$ cat config.mk
export PLATFORM = asap7
export DESIGN_NAME = store_data_queue
export DESIGN_NICKNAME = d
export VERILOG_FILES = /design/src/rtl/store_data_queue_pkg.sv /design/src/rtl/store_data_queue.sv
export SDC_FILE = /design/constraint.sdc
export NUM_CORES = 2
export LEC_CHECK = 0
export ABC_AREA = 1
export BUFFER_PORTS_ARGS = -buffer_cell BUFx4_ASAP7_75t_R
export CAP_MARGIN = 20
export CORE_ASPECT_RATIO = 1.1
export CORE_UTILIZATION = 50
export CORNER = TC
export DETAILED_ROUTE_END_ITERATION = 7
export GPL_TIMING_DRIVEN = 0
export HOLD_SLACK_MARGIN = 3.0
export PLACE_DENSITY = 0.69
export REMOVE_ABC_BUFFERS = 1
export SYNTH_ARGS = -nofsm -noshare
export SYNTH_HDL_FRONTEND = slang
export SYNTH_SLANG_ARGS = --single-unit
$ cat constraint.sdc
# times in ps, capacitances in fF
create_clock -name clk -period 610 [get_ports clk]
set_input_delay 30.5 -clock clk [delete_from_list [all_inputs] [get_ports clk]]
set_output_delay 30.5 -clock clk [all_outputs]
set_load 0.5 [all_outputs]
$ cat src/rtl/store_data_queue_pkg.sv
// Shared store-queue types: entry lifecycle state and the record drained to memory.
package core_pkg;

   localparam int SDQ_ENTRIES = 16;
   localparam int SDQ_PTR_W   = $clog2(SDQ_ENTRIES) + 1;

   typedef enum logic [1:0] {
      SDQ_FREE      = 2'd0,
      SDQ_ALLOC     = 2'd1,
      SDQ_READY     = 2'd2,
      SDQ_COMMITTED = 2'd3
   } sdq_state_e;

   typedef struct packed {
      logic [31:0] addr;
      logic [31:0] data;
      logic [1:0]  size;
      sdq_state_e  state;
   } sdq_entry_t;

endpackage

$ cat src/rtl/store_data_queue.sv
// Circular store data queue: dispatch allocates at tail, ROB retire commits from cmt,
// committed stores drain to memory from head. Pointers carry a wrap bit for full/empty and LDQ age compare.
module store_data_queue
   import core_pkg::*;
#(
   parameter int  RETIRE_WIDTH = 2,
   localparam int PTR_W        = SDQ_PTR_W,
   localparam int IDX_W        = PTR_W - 1,
   localparam int RC_W         = $clog2(RETIRE_WIDTH + 1)
) (
   input  logic              clk,
   input  logic              rst,
   input  logic              disp_vld,
   output logic [PTR_W-1:0]  disp_sdq_marker,
   output logic [IDX_W-1:0]  disp_sdq_idx,
   output logic              disp_full,
   input  logic              exec_vld,
   input  logic [IDX_W-1:0]  exec_sdq_idx,
   input  logic [31:0]       exec_addr,
   input  logic [31:0]       exec_data,
   input  logic [1:0]        exec_size,
   input  logic [RC_W-1:0]   retire_cnt,
   input  logic              flush,
   output logic              drain_vld,
   output sdq_entry_t        drain_entry,
   input  logic              drain_rdy,
   output logic [PTR_W-1:0]  sdq_head,
   output logic              sdq_empty,
   output logic              retire_err
);

   sdq_entry_t       entries_reg  [SDQ_ENTRIES];
   sdq_entry_t       entries_next [SDQ_ENTRIES];
   logic [PTR_W-1:0] head_reg, head_next;
   logic [PTR_W-1:0] cmt_reg, cmt_next;
   logic [PTR_W-1:0] tail_reg, tail_next;
   logic             retire_err_reg, retire_err_next;
   logic [PTR_W-1:0] commit_ptr;
   logic             commit_stop;

   assign disp_sdq_marker = tail_reg;
   assign disp_sdq_idx    = tail_reg[IDX_W-1:0];
   assign disp_full       = (head_reg[IDX_W-1:0] == tail_reg[IDX_W-1:0]) &&
                            (head_reg[IDX_W] != tail_reg[IDX_W]);
   assign sdq_empty       = (head_reg == tail_reg);
   assign sdq_head        = head_reg;
   assign drain_entry     = entries_reg[head_reg[IDX_W-1:0]];
   assign drain_vld       = (entries_reg[head_reg[IDX_W-1:0]].state == SDQ_COMMITTED);
   assign retire_err      = retire_err_reg;

   always_comb begin
      entries_next    = entries_reg;
      head_next       = head_reg;
      tail_next       = tail_reg;
      retire_err_next = retire_err_reg;
      commit_ptr      = cmt_reg;
      commit_stop     = 1'b0;

      if (disp_vld && !disp_full && !flush) begin
         entries_next[tail_reg[IDX_W-1:0]].state = SDQ_ALLOC;
         tail_next = tail_reg + PTR_W'(1);
      end

      if (exec_vld && !flush && (entries_reg[exec_sdq_idx].state == SDQ_ALLOC)) begin
         entries_next[exec_sdq_idx].addr  = exec_addr;
         entries_next[exec_sdq_idx].data  = exec_data;
         entries_next[exec_sdq_idx].size  = exec_size;
         entries_next[exec_sdq_idx].state = SDQ_READY;
      end

      // Commit walks from cmt and halts at the first entry that has not been written.
      for (int i = 0; i < RETIRE_WIDTH; i++) begin
         if ((RC_W'(i) < retire_cnt) && !commit_stop) begin
            if (entries_reg[commit_ptr[IDX_W-1:0]].state == SDQ_READY) begin
               entries_next[commit_ptr[IDX_W-1:0]].state = SDQ_COMMITTED;
               commit_ptr = commit_ptr + PTR_W'(1);
            end else begin
               commit_stop     = 1'b1;
               retire_err_next = 1'b1;
            end
         end
      end
      cmt_next = commit_ptr;

      if (drain_vld && drain_rdy) begin
         entries_next[head_reg[IDX_W-1:0]].state = SDQ_FREE;
         head_next = head_reg + PTR_W'(1);
      end

      // Flush sees this cycle's commits, so freshly committed stores survive.
      if (flush) begin
         for (int i = 0; i < SDQ_ENTRIES; i++) begin
            if ((entries_next[i].state == SDQ_ALLOC) || (entries_next[i].state == SDQ_READY))
               entries_next[i].state = SDQ_FREE;
         end
         tail_next = commit_ptr;
      end
   end

   always_ff @(posedge clk) begin
      if (!rst) begin
         for (int i = 0; i < SDQ_ENTRIES; i++)
            entries_reg[i] <= '0;
         head_reg       <= '0;
         cmt_reg        <= '0;
         tail_reg       <= '0;
         retire_err_reg <= 1'b0;
      end else begin
         entries_reg    <= entries_next;
         head_reg       <= head_next;
         cmt_reg        <= cmt_next;
         tail_reg       <= tail_next;
         retire_err_reg <= retire_err_next;
      end
   end

endmodule

Word level (Yosys, flattened, before mapping):

Cells that the tools add are included.

* flip-flop bits (word level): 1104
* output and inout bits: 86
* logic and storage cells: 247

* add/sub/neg operators: 4
* magnitude comparators: 12
* eq/ne operators: 39
* muxes and demuxes: 87
* bitwise gates (word level): 5
* reductions and logical operators: 32

Operators by type and width (number)
* $bwmux 1088: 8
* $mux 1088: 7
* $demux 68 s4: 8
* $bmux 68 s4: 4
* $mux 68: 3
* $mux 2: 43
* $eq 2x2->1 const B: 19
* $mux 36: 1
* $eq 2x1->1 const B: 17
* $mux 5: 6
* $ge 5x5->1 const B: 5
* $lt 5x1->1 const B: 5
* $not 4->5: 5
* $add 5x1->5 const B: 4
* $logic_or 1x1->1: 16
* $logic_and 1x1->1: 12
* $mux 1: 6
* $eq 5x5->1: 1
* $eq 4x4->1: 1
* $lt 1x2->1 const A: 2
* $mux 4: 1
* $logic_not 1->1: 3
* $reduce_bool 2->1: 1
* $ne 1x1->1: 1

Depth between registers and ports, before layout:

* depth in word-level cells: 24
* mapped depth: 23
* mapped depth without buffers: 20

Least setup slack after synthesis:

OpenSTA, ideal clock, no wires.

* path type: register to register
* start: register cmt_reg[2]
* end: register tail_reg[3], in the netlist disp_sdq_marker[3]
* arrival: 491.6 ps
* slack: 97.3 ps
* stages on the path, launching flop included: 17
* path buffers: 0
* cells stage by stage: DFFHQNx1 -> INVx2 -> NAND2x2 -> INVx1 -> OAI21x1 -> NAND2x1 -> NOR2x2 -> NAND3x2 -> NOR2x2 -> XOR2x2 -> OAI21x1 -> AOI21x1 -> NOR2x2 -> NAND3x2 -> NOR2x1 -> XOR2x2 -> AOI21x1

* cells in the longest elaborated chain, start to end: 15

Ends and longest elaborated chain
* start: declaration: line store_data_queue.sv:35 `logic [PTR_W-1:0] cmt_reg, cmt_next;`
* start signal: assignment: line store_data_queue.sv:111 `cmt_reg <= cmt_next;`
* $not 4->5 (implied by the code): line store_data_queue.sv:74 `if (entries_reg[commit_ptr[IDX_W-1:0]].state == SDQ_READY) begin`
* $bmux 68 s4: line store_data_queue.sv:74
* $mux 2 (implied by the code) (2 in a row): line store_data_queue.sv:74
* $eq 2x2->1: line store_data_queue.sv:74
* $mux 5: line store_data_queue.sv:74
* $mux 5: line store_data_queue.sv:73 `if ((RC_W'(i) < retire_cnt) && !commit_stop) begin`
* $not 4->5 (implied by the code): line store_data_queue.sv:74
* $bmux 68 s4: line store_data_queue.sv:74
* $mux 2 (implied by the code) (2 in a row): line store_data_queue.sv:74
* $eq 2x2->1: line store_data_queue.sv:74
* $mux 5: line store_data_queue.sv:74
* $mux 5 (*): line store_data_queue.sv:73
* $mux 5 (*): line store_data_queue.sv:91 `if (flush) begin`
* end signal: assignment: line store_data_queue.sv:112 `tail_reg <= tail_next;`
* end: declaration: line store_data_queue.sv:36 `logic [PTR_W-1:0] tail_reg, tail_next;`

Every way passes the cells marked *; elsewhere a longest branch is shown, timed or not. The select of a mux whose other input is x is not followed.
A chain may end at the register's enable or synchronous reset.

==> qor.yml <==
run_status:
  status: "finished with violations"
  violations: "max-slew violations, negative setup slack"
global_routing:
  overflow: 0
  grt.total_usage: 0.123
  grt.busiest_layer: "M2"
  grt_use_m3: 0.245
  grt_first_pass_wirelength_um: 27900
  grtUsagem4: 0.0205
  grtUsagem2: 0.318
  grt_pass1_vias: 49800
  grt_max_degree: 191
yosys:
  yosys-top-cells-area: "DFFHQNx1, OA211x2, NAND2x1, INVx1, AO221x1"
  syn_inst: 6259
  synth_xor_area_frac: 0.00304
  synth.largest_area_cell: "DFFHQNx1"
  synth_simple_gate_area_frac: 0.137
  avgSynthCellArea_um2: 0.126
  synth-adder-area-share: 0
  synth_comb_area_leader: "compound AO/OA/AOI/OAI gates"
  yosysUniqueCellTypes: 34
  ys_ff_latch: 1104
  synth-warning-count: 1
  synth_top_area_frac: 0.407
  seq_area_frac_synth: 0.407
  synth_compound_area_frac: 0.331
  synthesis.area_um2: 792
floorplanning:
  ios: 164
  core_um2: 1580
  die_y_um: 43.7
  start_util: 0.502
  die_area_um2: 1750
  die_width_um: 39.9
  rows: 154
worst_setup_path:
  cp-end-kind: "flip-flop"
  worstPathMaxFanout: 171
  critical_path_class: "primary input to flip-flop"
  cp.arrival_ps: 847
  start_kind: "primary input"
  rrSetupSlack_ps: 13
  cp_data_required_time_ps: 708
placement:
  preCtsSetupSlack_ps: -107
  placed_cells_incl_taps: 6457
  placed_cell_area_um2: 825
  io_buffers: 163
  place_hpwl_um: 12200
  gp_congestion: 0.567
layout:
  drive_above_1_share: 0.343
  nets: 6512
  multi_input_area_um2: 373
  final_cells: 6868
  regArea_um2: 322
  diodes: 0
  fillerInstances: 7790
  finish.utilization: 0.555
  syn2layout_area_growth_pct: 10.4
  design_area_um2: 874
  largest_reg_flops: 1088
cts:
  clkTransAtPathRegs_ps: 18
  ctsRootBufferMaster: "BUFx8"
  clockBufferDepth: 3
  cts_tree: "built"
  clock-sinks: 1104
  worstSkewPairLatency_ps: 114
  cts_max_level: 2
  cts_made_buffers: 58
job:
  drv_cap: 0
power:
  p_int_mw: 3.04
  switching_share: 0.226
  p_total_mw: 3.93
  seqPwrFrac: 0.547
  total_leakage_power_nw: 965
  clkPwrFrac: 0.404
  power.switching_mw: 0.889
  p_comb_frac: 0.049
  p_per_area_nw_per_um2: 4490
  ir_drop_uv: 3090
route:
  wl_per_cell_um: 2.73
  drc: 0
  first_pass_iters: 7
  vias: 58000
  drt_iter0_drc: 1864
  via_per_inst: 8.44
  routed_wl_um: 18700
  ant_nets: 0
sta:
  hold_viol: 0
  maxSlewHeadroom: -0.477
  setup_tns_ps: -2263
  fmax_mhz: 1340
  setup_ws_ps: -139
  hold_slack_ps: 10.4
  worst_pin_slew_ps: 473
  slew_viol_final: 410
  min_period_ps: 749
  skew_ps: 13.7
  setup_viol: 22
  finalCritPeriodShare: 1.23
hold_path:
  min_path_type: "primary input to flip-flop"
critical path, cell delays in order:
cell and delay [ps]:
BUFx2 15, BUFx2 19, BUFx12 31, BUFx24 64, BUFx24 108, INVx1 182, NOR2x1 64, INVx1 25
NOR3x1 20
cell type report:
class	count	area share
clock buffers	93	0.0270
clock inverters	15	0.00215
inverters	1164	0.0589
multi-input cells	3384	0.427
flip-flops and latches	1104	0.368
well taps	386	0.0129
repair buffers	722	0.104
synthesized netlist by cell type (all sizes together):
master  count
OR4         5
NOR3        3
AO31       22
OA21      428
NAND3       9
BUF       607
INV      1164
NAND2     961
OA211     859
XNOR2       1
NOR2      167
AO21       20
XOR2       14
AO221     339
AND4        1
OR3        20
OAI21      59
AND2       38
AO22      359
AOI21      57
AND3       17
AOI211      5
DFFHQN   1104
cells in the final DEF, fill, tap and decap left out, drive strengths merged, types with 9 or more instances in the layout:
cell / n
AND3: 17
BUF: 815
AO21: 20
AND2: 38
NAND2: 961
INV: 1176
AO31: 22
AOI21: 57
AO221: 339
OR3: 20
DFFHQN: 1104
OA211: 859
NAND3: 9
OA21: 428
NOR2: 167
OAI21: 59
XOR2: 14
AO22: 359
kinds of logic after synthesis:
group	after synthesis
compound gates	2148
buf+inv	1771
simple gates	1221
flops	1104
xor+xnor	15
path summary, 6_finish.rpt:
check	from	to	depth (start not counted)
min	exec_sdq_idx[1]	entries_reg[1015]$_SDFF_PN0_	4
max	rst	entries_reg[0]$_SDFF_PN0_	9
max reg2reg	cmt_reg[3]$_SDFF_PN0_	entries_reg[1020]$_SDFF_PN0_	19
min reg2reg	entries_reg[38]$_SDFF_PN0_	entries_reg[38]$_SDFF_PN0_	3
layer usage:
metal,part of all wire,routed length [µm],vias to the layer above
M7,0.00032,6,-
M6,0.000053,1,2
M5,0.018,332,2
M4,0.11,2110,284
M3,0.47,8880,3803
M2,0.40,7400,32400
M1,-,-,21500
power groups by stage:
stage,logic [mW],registers [mW],clock network [mW]
after detailed placement,0.154,2.23,0
after floorplan,0.0618,2.23,0
after CTS,0.182,2.15,1.60
after global placement,0.146,2.23,0
after global routing,0.200,2.14,1.65
final,0.192,2.15,1.59
repair_timing:
action	in CTS	in global routing
setup buffers	11	16
cloned	0	0
hold buffers	274	1
gates resized for setup	6	12
endpoints found under the hold margin	1069	1
setup endpoints to repair	71	46
pin swaps	4	6
No activity file was read; power rests on OpenSTA's default activity.
